### config.mk
export PLATFORM = asap7
export DESIGN_NAME = spi_peripheral
export DESIGN_NICKNAME = d
export VERILOG_FILES = /design/src/rtl/spi_pkg.sv /design/src/rtl/sync_edge_detect.sv /design/src/rtl/spi_peripheral.sv
export SDC_FILE = /design/constraint.sdc
export NUM_CORES = 1
export LEC_CHECK = 0
export BUFFER_PORTS_ARGS = -buffer_cell BUFx4_ASAP7_75t_R
export CAP_MARGIN = 10
export CORE_AREA = 1 1 13.6 10
export CORNER = TC
export CTS_CLUSTER_DIAMETER = 50
export DETAILED_ROUTE_END_ITERATION = 10
export DIE_AREA = 0 0 14.6 11
export GPL_TIMING_DRIVEN = 0
export HOLD_SLACK_MARGIN = 8.0
export PLACE_DENSITY_LB_ADDON = 0.2
export SLEW_MARGIN = 20
export SYNTH_ARGS = -nofsm -noshare
export SYNTH_HDL_FRONTEND = slang
export SYNTH_SLANG_ARGS = --single-unit
### constraint.sdc
# times in ps, capacitances in fF
create_clock -name clk -period 210 [get_ports clk]
set_input_delay 31.5 -clock clk [delete_from_list [all_inputs] [get_ports clk]]
set_output_delay 31.5 -clock clk [all_outputs]
set_load 1 [all_outputs]
### src/rtl/spi_pkg.sv
// Shared definitions for the SPI write-only configuration target:
// frame geometry, register map and controller state encoding.
package spi_pkg;

    localparam int FRAME_BITS = 16;
    localparam int ADDR_BITS  = 7;
    localparam int DATA_BITS  = 8;

    localparam logic [ADDR_BITS-1:0] ADDR_EN_OUT_LO = 7'd0;
    localparam logic [ADDR_BITS-1:0] ADDR_EN_OUT_HI = 7'd1;
    localparam logic [ADDR_BITS-1:0] ADDR_EN_PWM_LO = 7'd2;
    localparam logic [ADDR_BITS-1:0] ADDR_EN_PWM_HI = 7'd3;
    localparam logic [ADDR_BITS-1:0] ADDR_DUTY      = 7'd4;

    typedef enum logic [0:0] {
        IDLE  = 1'b0,
        SHIFT = 1'b1
    } spi_state_e;

endpackage

### src/rtl/sync_edge_detect.sv
// Two-flop synchronizer for an asynchronous pin, followed by one edge flop.
// The rise/fall pulses are registered, so a pin edge is seen three clk edges later.
module sync_edge_detect (
    input  logic clk,
    input  logic rst,
    input  logic din,
    output logic level,
    output logic rise,
    output logic fall
);

    logic sync1_r;
    logic sync2_r;
    logic prev_r;
    logic rise_r;
    logic fall_r;

    // Synchronizer chain plus registered edge detection; resets low so a pin
    // that is already low at reset release never reports a falling edge.
    always_ff @(posedge clk or posedge rst) begin
        if (rst) begin
            sync1_r <= 1'b0;
            sync2_r <= 1'b0;
            prev_r  <= 1'b0;
            rise_r  <= 1'b0;
            fall_r  <= 1'b0;
        end else begin
            sync1_r <= din;
            sync2_r <= sync1_r;
            prev_r  <= sync2_r;
            rise_r  <= sync2_r & ~prev_r;
            fall_r  <= ~sync2_r & prev_r;
        end
    end

    assign level = sync2_r;
    assign rise  = rise_r;
    assign fall  = fall_r;

endmodule

### src/rtl/spi_peripheral.sv
// SPI mode-0 write-only target: decodes 16-bit frames (R/W, 7-bit address,
// 8-bit data) and drives the five PWM configuration registers.
module spi_peripheral #(
    parameter int FRAME_BITS = 16,
    parameter int MAX_ADDR   = 4
) (
    input  logic       clk,
    input  logic       rst,
    input  logic       sclk,
    input  logic       copi,
    input  logic       ncs,
    output logic [7:0] en_reg_out_7_0,
    output logic [7:0] en_reg_out_15_8,
    output logic [7:0] en_reg_pwm_7_0,
    output logic [7:0] en_reg_pwm_15_8,
    output logic [7:0] pwm_duty_cycle,
    output logic       wr_strobe
);

    import spi_pkg::*;

    localparam logic [4:0]           FULL_CNT    = 5'(FRAME_BITS);
    localparam logic [4:0]           OVERRUN_CNT = 5'(FRAME_BITS + 1);
    localparam logic [ADDR_BITS-1:0] MAX_ADDR_C  = 7'(MAX_ADDR);

    logic sclk_level_s, sclk_rise_s, sclk_fall_s;
    logic ncs_level_s, ncs_rise_s, ncs_fall_s;
    logic copi_s, copi_rise_s, copi_fall_s;
    logic unused_s;

    spi_state_e            state_r;
    logic [FRAME_BITS-1:0] shift_r;
    logic [4:0]            bit_cnt_r;
    logic                  wr_strobe_r;
    logic [7:0]            en_out_lo_r, en_out_hi_r, en_pwm_lo_r, en_pwm_hi_r, duty_r;

    logic [ADDR_BITS-1:0]  addr_s;
    logic [DATA_BITS-1:0]  data_s;
    logic                  frame_ok_s;

    sync_edge_detect u_sync_sclk (
        .clk   (clk),
        .rst   (rst),
        .din   (sclk),
        .level (sclk_level_s),
        .rise  (sclk_rise_s),
        .fall  (sclk_fall_s)
    );

    sync_edge_detect u_sync_ncs (
        .clk   (clk),
        .rst   (rst),
        .din   (ncs),
        .level (ncs_level_s),
        .rise  (ncs_rise_s),
        .fall  (ncs_fall_s)
    );

    sync_edge_detect u_sync_copi (
        .clk   (clk),
        .rst   (rst),
        .din   (copi),
        .level (copi_s),
        .rise  (copi_rise_s),
        .fall  (copi_fall_s)
    );

    assign unused_s = &{sclk_level_s, sclk_fall_s, ncs_level_s, copi_rise_s, copi_fall_s};

    assign addr_s     = shift_r[FRAME_BITS-2 -: ADDR_BITS];
    assign data_s     = shift_r[DATA_BITS-1:0];
    assign frame_ok_s = (bit_cnt_r == FULL_CNT) && shift_r[FRAME_BITS-1] && (addr_s <= MAX_ADDR_C);

    // Frame controller: collect bits while selected, commit on deselect if the
    // frame is an in-range write of exactly FRAME_BITS bits.
    always_ff @(posedge clk or posedge rst) begin
        if (rst) begin
            state_r     <= IDLE;
            shift_r     <= {FRAME_BITS{1'b0}};
            bit_cnt_r   <= 5'd0;
            wr_strobe_r <= 1'b0;
            en_out_lo_r <= 8'h00;
            en_out_hi_r <= 8'h00;
            en_pwm_lo_r <= 8'h00;
            en_pwm_hi_r <= 8'h00;
            duty_r      <= 8'h00;
        end else begin
            wr_strobe_r <= 1'b0;
            case (state_r)
                IDLE: begin
                    if (ncs_fall_s) begin
                        state_r   <= SHIFT;
                        shift_r   <= {FRAME_BITS{1'b0}};
                        bit_cnt_r <= 5'd0;
                    end
                end
                SHIFT: begin
                    if (ncs_rise_s) begin
                        state_r <= IDLE;
                        if (frame_ok_s) begin
                            wr_strobe_r <= 1'b1;
                            case (addr_s)
                                ADDR_EN_OUT_LO: en_out_lo_r <= data_s;
                                ADDR_EN_OUT_HI: en_out_hi_r <= data_s;
                                ADDR_EN_PWM_LO: en_pwm_lo_r <= data_s;
                                ADDR_EN_PWM_HI: en_pwm_hi_r <= data_s;
                                ADDR_DUTY:      duty_r      <= data_s;
                                default:        wr_strobe_r <= 1'b0;
                            endcase
                        end
                    end else if (sclk_rise_s) begin
                        shift_r <= {shift_r[FRAME_BITS-2:0], copi_s};
                        // Saturate one past a full frame so long frames stay rejected.
                        if (bit_cnt_r != OVERRUN_CNT) begin
                            bit_cnt_r <= bit_cnt_r + 5'd1;
                        end
                    end
                end
                default: state_r <= IDLE;
            endcase
        end
    end

    assign en_reg_out_7_0  = en_out_lo_r;
    assign en_reg_out_15_8 = en_out_hi_r;
    assign en_reg_pwm_7_0  = en_pwm_lo_r;
    assign en_reg_pwm_15_8 = en_pwm_hi_r;
    assign pwm_duty_cycle  = duty_r;
    assign wr_strobe       = wr_strobe_r;

endmodule

==> results of run 1 <==
## layer usage
layer | part of all wire (%) | up-vias | track usage, % | routed length (um)
M1 | - | 1406 | - | -
M2 | 39 | 2142 | 20.0 | 411
M3 | 46 | 287 | 15.0 | 483
M4 | 12 | 33 | 2.83 | 120
M5 | 2.7 | 0 | 2.28 | 28
M6 | 0 | 0 | 0 | 0
M7 | 0 | - | 0 | 0
## cell type report
class                      count  area, sq um
buffer                        23         2.60
clock buffer                  11         1.20
clock inverter                 5        0.452
fill                         593         44.5
inverter                      67         3.06
multi-input combinational    165         18.7
sequential                    74         28.1
tap                           66         1.92
tie                           74         3.24
timing repair buffer          78         7.96
## power by group through the flow
| stage | logic [mW] | registers [mW] | clock network [mW] |
|---|---|---|---|
| 6_report | 0.188 | 0.286 | 0.270 |
| 5_1_grt | 0.196 | 0.288 | 0.285 |
| 4_1_cts | 0.179 | 0.286 | 0.274 |
| 3_5_place_dp | 0.143 | 0.301 | 0 |
| 3_3_place_gp | 0.141 | 0.300 | 0 |
| 2_1_floorplan | 0.126 | 0.298 | 0 |
## worst max-delay path, delay by kind of cell, from the launching register on
family / cells / cell delay [ps]
buf+inv: 2 / 44
simple gates: 2 / 83
flops: 1 / 71
compound gates: 1 / 29
## worst min path at each step
stage                     start             endpoint  slack [ps]  cells after the start
after global placement     sclk  u_sync_sclk.sync1_r          44                      1
after CTS                  copi  u_sync_copi.sync1_r          21                      4
after floorplan            copi  u_sync_copi.sync1_r          21                      0
after detailed placement   copi  u_sync_copi.sync1_r          44                      1
after global routing       copi  u_sync_copi.sync1_r          21                      4
final                      copi  u_sync_copi.sync1_r          23                      4
## layout by cell type (no fill, tap or decap), types with 2 or more instances in the layout
master,instances
AND2x2,6
AND4x1,3
AND5x2,5
AO21x1,3
AO221x1,2
AO32x1,3
AOI221x1,2
BUFx16f,2
BUFx2,18
BUFx3,22
BUFx4,54
BUFx6f,14
DFFASRHQNx1,74
INVx1,63
INVx3,3
INVx4,3
NAND2x1,4
NAND2x2,2
NOR2x1,6
OA21x2,40
OAI21x1,16
OR2x2,3
OR3x1,19
OR3x2,2
OR5x1,40
TIEHIx1,74
## cell families after synthesis
kind of cell           Yosys count  share of synthesized area [%]
and+or+nand+nor                 95                           20.7
AOI/OAI and AO/OA               70                           15.1
DFF                             74                           54.1
buffers and inverters           90                           10.1
other                            1                         0.0843
## per-stage QoR
step	TNS (ps)	cells	total power, mW	cell area (sq um)
floorplan	-915	403	0.424	55.5
detailed placement	-1892	514	0.444	62.0
global route	-1981	563	0.769	67.2
global placement	-1847	514	0.441	62.0
CTS	-1626	556	0.739	66.0
finish	-1648	563	0.744	67.2
## repair_timing
item	in CTS	in global routing
pin swaps	8	6
gates resized for setup	9	1
endpoints found under the hold margin	3	34
setup buffers	14	2
hold buffers	9	3
cloned	3	0
setup endpoints to repair	61	62
## state kept, by name (all words and copies together) (netlist names), 5 cells and up
signal / cells
bit_cnt_r: 5
shift_r: 16
en_reg_pwm_7_0: 8
en_reg_out_7_0: 8
en_reg_pwm_15_8: 8
pwm_duty_cycle: 8
en_reg_out_15_8: 8
## synth_stat cells
| cell type | instances | area share, % |
|---|---|---|
| INVx2 | 2 | 0.22 |
| OR5x1 | 40 | 9.0 |
| OR4x1 | 1 | 0.20 |
| AOI21x1 | 1 | 0.22 |
| OAI21x1 | 16 | 3.6 |
| OR4x2 | 1 | 0.22 |
| AO22x1 | 1 | 0.25 |
| AO221x1 | 2 | 0.56 |
| INVx1 | 64 | 5.4 |
| NAND2x1 | 4 | 0.67 |
| NOR2x1 | 7 | 1.2 |
| AOI221x1 | 2 | 0.79 |
| INVx5 | 1 | 0.20 |
| OR3x1 | 20 | 3.4 |
| AOI211x1 | 1 | 0.34 |
| AO21x1 | 3 | 0.51 |
| BUFx3 | 6 | 1.0 |
| BUFx2 | 10 | 1.4 |
| AND2x2 | 7 | 1.2 |
| AND3x1 | 1 | 0.17 |
| AOI22x1 | 1 | 0.28 |
| OR3x2 | 1 | 0.20 |
| BUFx4f | 2 | 0.45 |
| OR2x2 | 3 | 0.51 |
| BUFx6f | 5 | 1.4 |
| AND5x2 | 5 | 2.8 |
| AND4x1 | 3 | 0.59 |
| AO32x1 | 3 | 0.67 |
| NAND2x2 | 2 | 0.56 |
| TIEHIx1 | 1 | 0.084 |
| DFFASRHQNx1 | 74 | 54 |
| OA21x2 | 40 | 7.9 |
==> results.json, run 1 <==
{
  "status": "finished with violations",
  "violations": "setup timing",
  "fp.dieW_um": 14.6,
  "worstPathRequired_ps": 257,
  "hpwl_um": 709,
  "clkTransAtPathRegs_ps": 26,
  "drt-vias-per-instance": 6.87,
  "max_clock_freq_mhz": 4050,
  "syn_area_per_cell_sq_um": 0.157,
  "powerDensity_nw_per_um2": 11100,
  "arrival_ps": 294,
  "ys_seq_area_share_pct": 54.1,
  "postRouteWirelength_um": 1040,
  "io_pins": 46,
  "grt_pass1_wl_um": 1660,
  "internal_power_uw": 465,
  "slew_violations": 0,
  "worst_clock_skew_ps": 4.61,
  "port_buffers": 45,
  "num_rows": 33,
  "syn_inst": 330,
  "seq_power_share_pct": 38.5,
  "timing.final.crit_share_pct": 118,
  "cp_max_fo": 8,
  "synth_area_sq_um": 51.9,
  "coreArea_sq_um": 112,
  "die_area_sq_um": 161,
  "worst_pin_slew_ps": 57.5,
  "setup_viol": 61,
  "cts_tree": "built",
  "hp-class": "in2reg",
  "setup_ws_ps": -37.2,
  "wl_per_cell_um": 1.85,
  "switching_share_pct": 37.4,
  "clock_path_buffers": 2,
  "drc": 0,
  "drtAntennaViolNets": 0,
  "holdWs_ps": 22.8,
  "vias": 3868,
  "critPathKind": "reg2reg",
  "hold_viol": 0,
  "end_kind": "flip-flop",
  "fin_crit_ps": 247,
  "startpoint_type": "flip-flop",
  "rsz0062_at_grt": "yes",
  "rr_startpoint": "bit_cnt_r[4]",
  "ys_types": 32,
  "drt_iter0_drc": 103,
  "cts_buffers": 9,
  "clk_latency_ps": 64,
  "p_leak_nw": 57.7,
  "grt.overflow.total": 0,
  "grt_max_degree": 75,
  "start_util_pct": 46.5,
  "area_growth_pct": 29.5,
  "diodes": 0,
  "crit_path_max_incr_delay_ps": 71,
  "drt-pass1-iter-count": 4,
  "root_buffer": "BUFx4",
  "worstRegToRegCells": 5,
  "pwr-share-comb_pct": 25.2,
  "ys_seq_elements": 74,
  "slowest_stage": "DFFASRHQNx1",
  "cts_sinks": 74,
  "track_usage_pct": 8.11,
  "clkPwrFrac_pct": 36.3,
  "max_cap_violations": 0,
  "num-nets-final": 497,
  "slew_headroom_pct": 82.0,
  "final_layout_size_suffix_gt1_share_pct": 36.6,
  "place_congestion": 0.548,
  "irDropWorstVdd_mv": 3.51,
  "synth_warnings": 1,
  "crit_start": "bit_cnt_r[4]",
  "grt_pass1_vias": 3391,
  "reg2reg_to": "en_reg_out_7_0[4]",
  "path_cells": "INVx1, AND4x1, BUFx6f, AND5x2, OA21x2",
  "rrSetupSlack_ps": -37,
  "endpoint": "en_reg_out_7_0[4]",
  "htreeDepth": 3,
  "dp_slack_ps": -42.8,
  "die_h_um": 11,
  "utilization_pct": 60.2,
  "power.switching_uw": 278
}
Note: power is estimated with default switching activity, not from simulation.
==> run 2, diff against run 1 <==
Settings changed: ABC_AREA set to 1, CAP_MARGIN 10 to 25, CORE_AREA 1 1 13.6 10 to 1 1 14.2 10.5, DIE_AREA 0 0 14.6 11 to 0 0 15.2 11.5.
==> run 2 against run 1 <==
  * The run still ends with setup timing unresolved
  * Global-route usage decreased by 0.40 points
  * Clock power increased by 16%
  * Combinational power increased by 76%
  * Wire length increased by 2.2%
  * Sequential share of layout area decreased by 5.9 points
  * Utilization increased by 4.7 points
  * Final area increased by 16%
  * Setup slack got worse by 16 ps
  * Synthesized area increased by 11%
  * Clock skew decreased by 0.35 ps
==> results.json, run 2 <==
{
  "ys_async_sr_fraction_pct": 100,
  "io_pins": 46,
  "utilization_pct": 64.9,
  "synth_area_sq_um": 57.4,
  "yosysMostFrequentCell": "DFFASRHQNx1",
  "critPathKind": "reg2reg",
  "port_buffers": 45,
  "grt.overflow.total": 0,
  "cts_buffers": 9,
  "grt_pass1_wl_um": 1730,
  "htreeDepth": 3,
  "clkTransAtPathRegs_ps": 23,
  "grt_pass1_vias": 3600,
  "area_growth_pct": 36.3,
  "final_cell_mix": "DFFASRHQNx1 (74), TIEHIx1 (74), INVx1 (61)",
  "worst_clock_skew_ps": 4.26,
  "status": "finished with violations",
  "largest_reg_flops": 16,
  "max_clock_freq_mhz": 3800,
  "slew_headroom_pct": 70.8,
  "drt-pass1-iter-count": 4,
  "hpwl_um": 731,
  "syn_inst": 362,
  "clk_latency_ps": 63,
  "setup_viol": 62,
  "num_rows": 34,
  "ys.flop_type": "DFFASRHQNx1",
  "die_h_um": 11.5,
  "tns_ps": -2363,
  "wl_per_cell_um": 1.71,
  "fillers": 579,
  "fp.dieW_um": 15.2,
  "irDropWorstVdd_mv": 4.28,
  "timing.final.crit_share_pct": 125,
  "p_leak_nw": 68.0,
  "cts_tree": "built",
  "rsz0062_at_grt": "yes",
  "worstPathRequired_ps": 252,
  "max_cap_violations": 0,
  "ys_seq_area_share_pct": 48.9,
  "regMostFlops": "shift_r",
  "track_usage_pct": 7.70,
  "slew_violations": 0,
  "violations": "setup timing",
  "worst_pin_slew_ps": 93.6,
  "powerDensity_nw_per_um2": 11900,
  "drc": 0,
  "start_util_pct": 47.6,
  "synth.area.top_cells": "DFFASRHQNx1 (49%), OAI21x1 (12%), NAND3x1 (7.3%), NAND2x2 (6.9%), INVx1 (5.1%)",
  "final_layout_size_suffix_gt1_share_pct": 36.0,
  "multi_input_area_sq_um": 26.1,
  "fin_crit_ps": 263,
  "synth.largest_area_cell": "DFFASRHQNx1",
  "num-nets-final": 556,
  "synthTopCellsByCount": "DFFASRHQNx1 (74), INVx1 (67), OAI21x1 (59)",
  "startpoint_type": "flip-flop",
  "clock_path_buffers": 2,
  "synth_warnings": 1,
  "diodes": 0,
  "drt_iter0_drc": 67,
  "root_buffer": "BUFx4",
  "setup_ws_ps": -53.3,
  "die_area_sq_um": 175,
  "postRouteWirelength_um": 1070,
  "coreArea_sq_um": 120,
  "ys_seq_elements": 74,
  "syn_area_per_cell_sq_um": 0.158,
  "drtAntennaViolNets": 0,
  "yosysTopAreaCellShare_pct": 48.9,
  "vias": 3816,
  "holdWs_ps": 25.4,
  "drt-vias-per-instance": 6.12,
  "cp_max_fo": 4,
  "end_kind": "flip-flop",
  "ys_types": 27,
  "cts_sinks": 74,
  "seqCellArea_sq_um": 28.1,
  "grt_max_degree": 28,
  "arrival_ps": 306,
  "place_congestion": 0.542,
  "hold_viol": 0,
  "hp-class": "in2reg"
}
run 2: cell count changes after synthesis, sizes merged, moves of 11 or more:
cell / delta
OA21: -40
NAND2: +38
OR3: -19
NAND3: +27
OAI21: +43
OR5: -40
NOR2: +11
OR4: +13
run 2: cell type report:
type	instances	share of cell area, %
Buffer	12	2.52
Clock buffer	16	2.56
Inverter	73	4.63
Multi-Input combinational cell	201	33.3
Sequential cell	74	35.9
Tap cell	68	2.54
Tie cell	74	4.14
Timing Repair Buffer	106	14.4
run 2: worst paths after layout:
| check | start | end | slack (ps) | depth (start not counted) |
|---|---|---|---|---|
| hold reg to reg | u_sync_ncs.sync1_r | u_sync_ncs.level | 46 | 1 |
| max in group asynchronous | rst | bit_cnt_r[3] | 80 | 6 |
| setup / recovery | shift_r[11] | en_reg_pwm_15_8[5] | -53 | 8 |
| min in group asynchronous | rst | pwm_duty_cycle[6] | 26 | 4 |
| setup reg to reg | shift_r[11] | en_reg_pwm_15_8[5] | -53 | 8 |
| hold / removal | copi | u_sync_copi.sync1_r | 25 | 4 |
run 2: critical path, stage by stage (launching register included):
cell and delay (ps):
DFFASRHQNx1 78, AND2x4 33, NAND2x2 19, AOI21x1 20
BUFx3 24, NAND2x2 19, BUFx3 25, NAND2x1 12
OAI21x1 10
run 2: power breakdown:
group	total (mW)	internal, mW	switching (mW)
Clock	0.312	0.173	0.139
Combinational	0.330	0.137	0.194
Sequential	0.289	0.274	0.0149
Total	0.932	0.584	0.347
run 2: layer usage:
metal	track usage (%)	routed length, um
M7	0	0
M6	0	0
M5	1.85	25
M4	2.52	92
M3	16.1	564
M2	17.2	384
run 2: through the flow:
stage                     cell area [sq um]  power [mW]  setup WS [ps]  std cells
after floorplan                        61.0       0.494          -90.5        435
after global routing                   78.2       0.962          -60.3        624
after detailed placement               68.2       0.523           -116        550
after CTS                              76.9       0.920          -49.5        618
final                                  78.2       0.932          -53.3        624
after global placement                 67.6       0.516           -113        548
run 2: timing repair:
| item | in CTS | in global routing |
|---|---|---|
| resized for setup | 47 | 13 |
| endpoints found under the setup margin | 63 | 63 |
| pin swaps | 39 | 15 |
| hold buffers | 11 | 0 |
| setup buffers | 38 | 6 |
| gates cloned | 4 | 0 |
| endpoints found under the hold margin | 29 | 0 |
run 2: logic make-up after synthesis:
group,share of synthesized area (%)
buffers and inverters,8.21
and+or+nand+nor,27.7
DFF,48.9
xor gates and xnor gates,0.280
AOI/OAI and AO/OA,14.8
other,0.0763
==> run 3, diff against run 2 <==
Settings changed: SETUP_SLACK_MARGIN set to 50.0.
==> run 3 against run 2 <==
  * Combinational power is 8.5% higher
  * Worst hold slack worse by 12 ps
  * Utilization grew 5.8 points
  * Flip-flop and latch count is the same
  * Critical path depth unchanged
  * Die area did not move
  * Fmax rose by 1.4%
  * Final area grew 9.0%
  * Sequential power hardly changed
  * The run still ends with setup timing unresolved
  * Final cell count grew 11%
==> results.json, run 3 (synthesis gave the netlist of run 2 again) <==
{
  "utilization_pct": 70.7,
  "cp.depth": 8,
  "num_rows": 34,
  "rsz0062_at_grt": "yes",
  "crit_path_max_incr_delay_ps": 78,
  "internal_power_uw": 585,
  "largest_reg_flops": 16,
  "timing.final.crit_share_pct": 124,
  "violations": "setup timing",
  "final_area_sq_um": 85.2,
  "clock_path_buffers": 2,
  "grt_max_degree": 37,
  "end_kind": "flip-flop",
  "final_layout_size_suffix_gt1_share_pct": 45.6,
  "clk_latency_ps": 63,
  "postRouteWirelength_um": 1120,
  "max_clock_freq_mhz": 3850,
  "clkTransAtPathRegs_ps": 25,
  "irDropWorstVdd_mv": 3.89,
  "place_congestion": 0.543,
  "vias": 4056,
  "max_cap_violations": 0,
  "worstPathRequired_ps": 254,
  "area_growth_pct": 48.5,
  "powerDensity_nw_per_um2": 11100,
  "path_cells": "AND2x4, NAND2x2, AOI21x1, BUFx6f, NAND2x2, BUFx12f, OAI21x1, NAND2x2",
  "hp-class": "in2async",
  "critPathKind": "reg2reg",
  "num-nets-final": 625,
  "cts_buffers": 9,
  "root_buffer": "BUFx4",
  "fin_cells": 693,
  "drt-pass1-iter-count": 3,
  "pwr-share-comb_pct": 37.9,
  "drt-vias-per-instance": 5.85,
  "cp_max_fo": 10,
  "fillers": 539,
  "tns_ps": -2500,
  "clkPwrFrac_pct": 31.4,
  "setup_viol": 61,
  "grt_pass1_wl_um": 1770,
  "drc": 0,
  "final_cell_mix": "BUFx3 (98), DFFASRHQNx1 (74), TIEHIx1 (74)",
  "status": "finished with violations",
  "cts_tree": "built",
  "crit_family": "simple AND/OR/NAND/NOR gates",
  "track_usage_pct": 7.83,
  "arrival_ps": 304,
  "setup_ws_ps": -49.7,
  "grt_pass1_vias": 3787,
  "coreArea_sq_um": 120,
  "htreeDepth": 3,
  "grt.overflow.total": 0,
  "cts_sinks": 74,
  "final_common_cell": "BUFx3",
  "port_buffers": 45,
  "power.switching_uw": 360,
  "drtAntennaViolNets": 0,
  "switching_share_pct": 38.1,
  "startpoint_type": "flip-flop",
  "diodes": 0,
  "drt_iter0_drc": 70,
  "place_area_sq_um": 68.3,
  "wl_per_cell_um": 1.62,
  "start_util_pct": 47.6,
  "hold_viol": 0,
  "slowest_stage": "DFFASRHQNx1",
  "fp.dieW_um": 15.2,
  "die_h_um": 11.5,
  "p_leak_nw": 86.3,
  "worst_clock_skew_ps": 4.35,
  "placed_cells": 550,
  "io_pins": 46,
  "cp.buffers_inverters": 2,
  "die_area_sq_um": 175,
  "power_uw": 945,
  "hpwl_um": 722,
  "seq_power_share_pct": 30.6,
  "slew_violations": 0,
  "critPathMostFrequentCell": "NAND2x2",
  "fin_crit_ps": 260,
  "regMostFlops": "shift_r",
  "worstRegToRegCells": 8,
  "worst_pin_slew_ps": 77.2,
  "slew_headroom_pct": 75.9
}
run 3: cell types whose count changed in the layout (fill, tap and decap cells not counted), sizes merged:
cell	before	now
BUF	134	200
INV	73	76
run 3: through the flow:
stage               hold WS (ps)  setup slack, ps
floorplan                   21.1            -90.5
global placement            44.0             -113
detailed placement          44.1             -117
CTS                         13.6            -55.1
global route                12.5            -57.5
finish                      13.2            -49.7
run 3: path summary, 6_finish.rpt:
check / end / slack [ps] / start
min in group clk: u_sync_sclk.sync1_r / 25 / sclk
worst max-delay path: pwm_duty_cycle[4] / -50 / shift_r[11]
worst min-delay path: pwm_duty_cycle[5] / 13 / rst
max in group asynchronous: u_sync_ncs.rise / 127 / rst
worst max register to register: pwm_duty_cycle[4] / -50 / shift_r[11]
worst min register to register: u_sync_copi.level / 46 / u_sync_copi.sync1_r
run 3: area by class of cell:
cell class,count,area [sq um],area share [%]
sequential,74,28.1,32.9
multi-input combinational,201,25.5,29.9
timing repair buffer,174,18.6,21.8
inverter,73,3.86,4.54
tie,74,3.24,3.80
buffer,13,2.11,2.48
tap,68,1.98,2.33
clock buffer,13,1.65,1.93
clock inverter,3,0.233,0.274
run 3: power by group through the flow:
stage	combinational (mW)	sequential, mW	clock, mW
2_1_floorplan	0.191	0.305	0
3_3_place_gp	0.210	0.308	0
3_5_place_dp	0.216	0.309	0
4_1_cts	0.309	0.289	0.301
5_1_grt	0.372	0.291	0.312
6_report	0.358	0.290	0.297
run 3: worst min-delay path, cell delays in order:
cell,delay (ps)
BUFx2,15
BUFx4,24
BUFx2,20
INVx3,21
run 3: per-layer routing:
metal  up-vias  track usage [%]  part of all wire (%)  routed length, um
M2        2242             17.5                    37                410
M7           -                0                     0                  0
M3         191             15.8                    51                576
M5           0             2.39                   3.5                 39
M4          37             2.77                   8.3                 93
M1        1586                -                     -                  -
M6           0                0                     0                  0
run 3: what timing repair did:
| item | in CTS | in global routing |
|---|---|---|
| resized for setup | 117 | 18 |
| setup buffers | 69 | 43 |
| cloned | 2 | 2 |
| hold buffers | 11 | 0 |
| hold endpoints to repair | 14 | 0 |
| pin swaps | 26 | 34 |
| endpoints found under the setup margin | 104 | 104 |
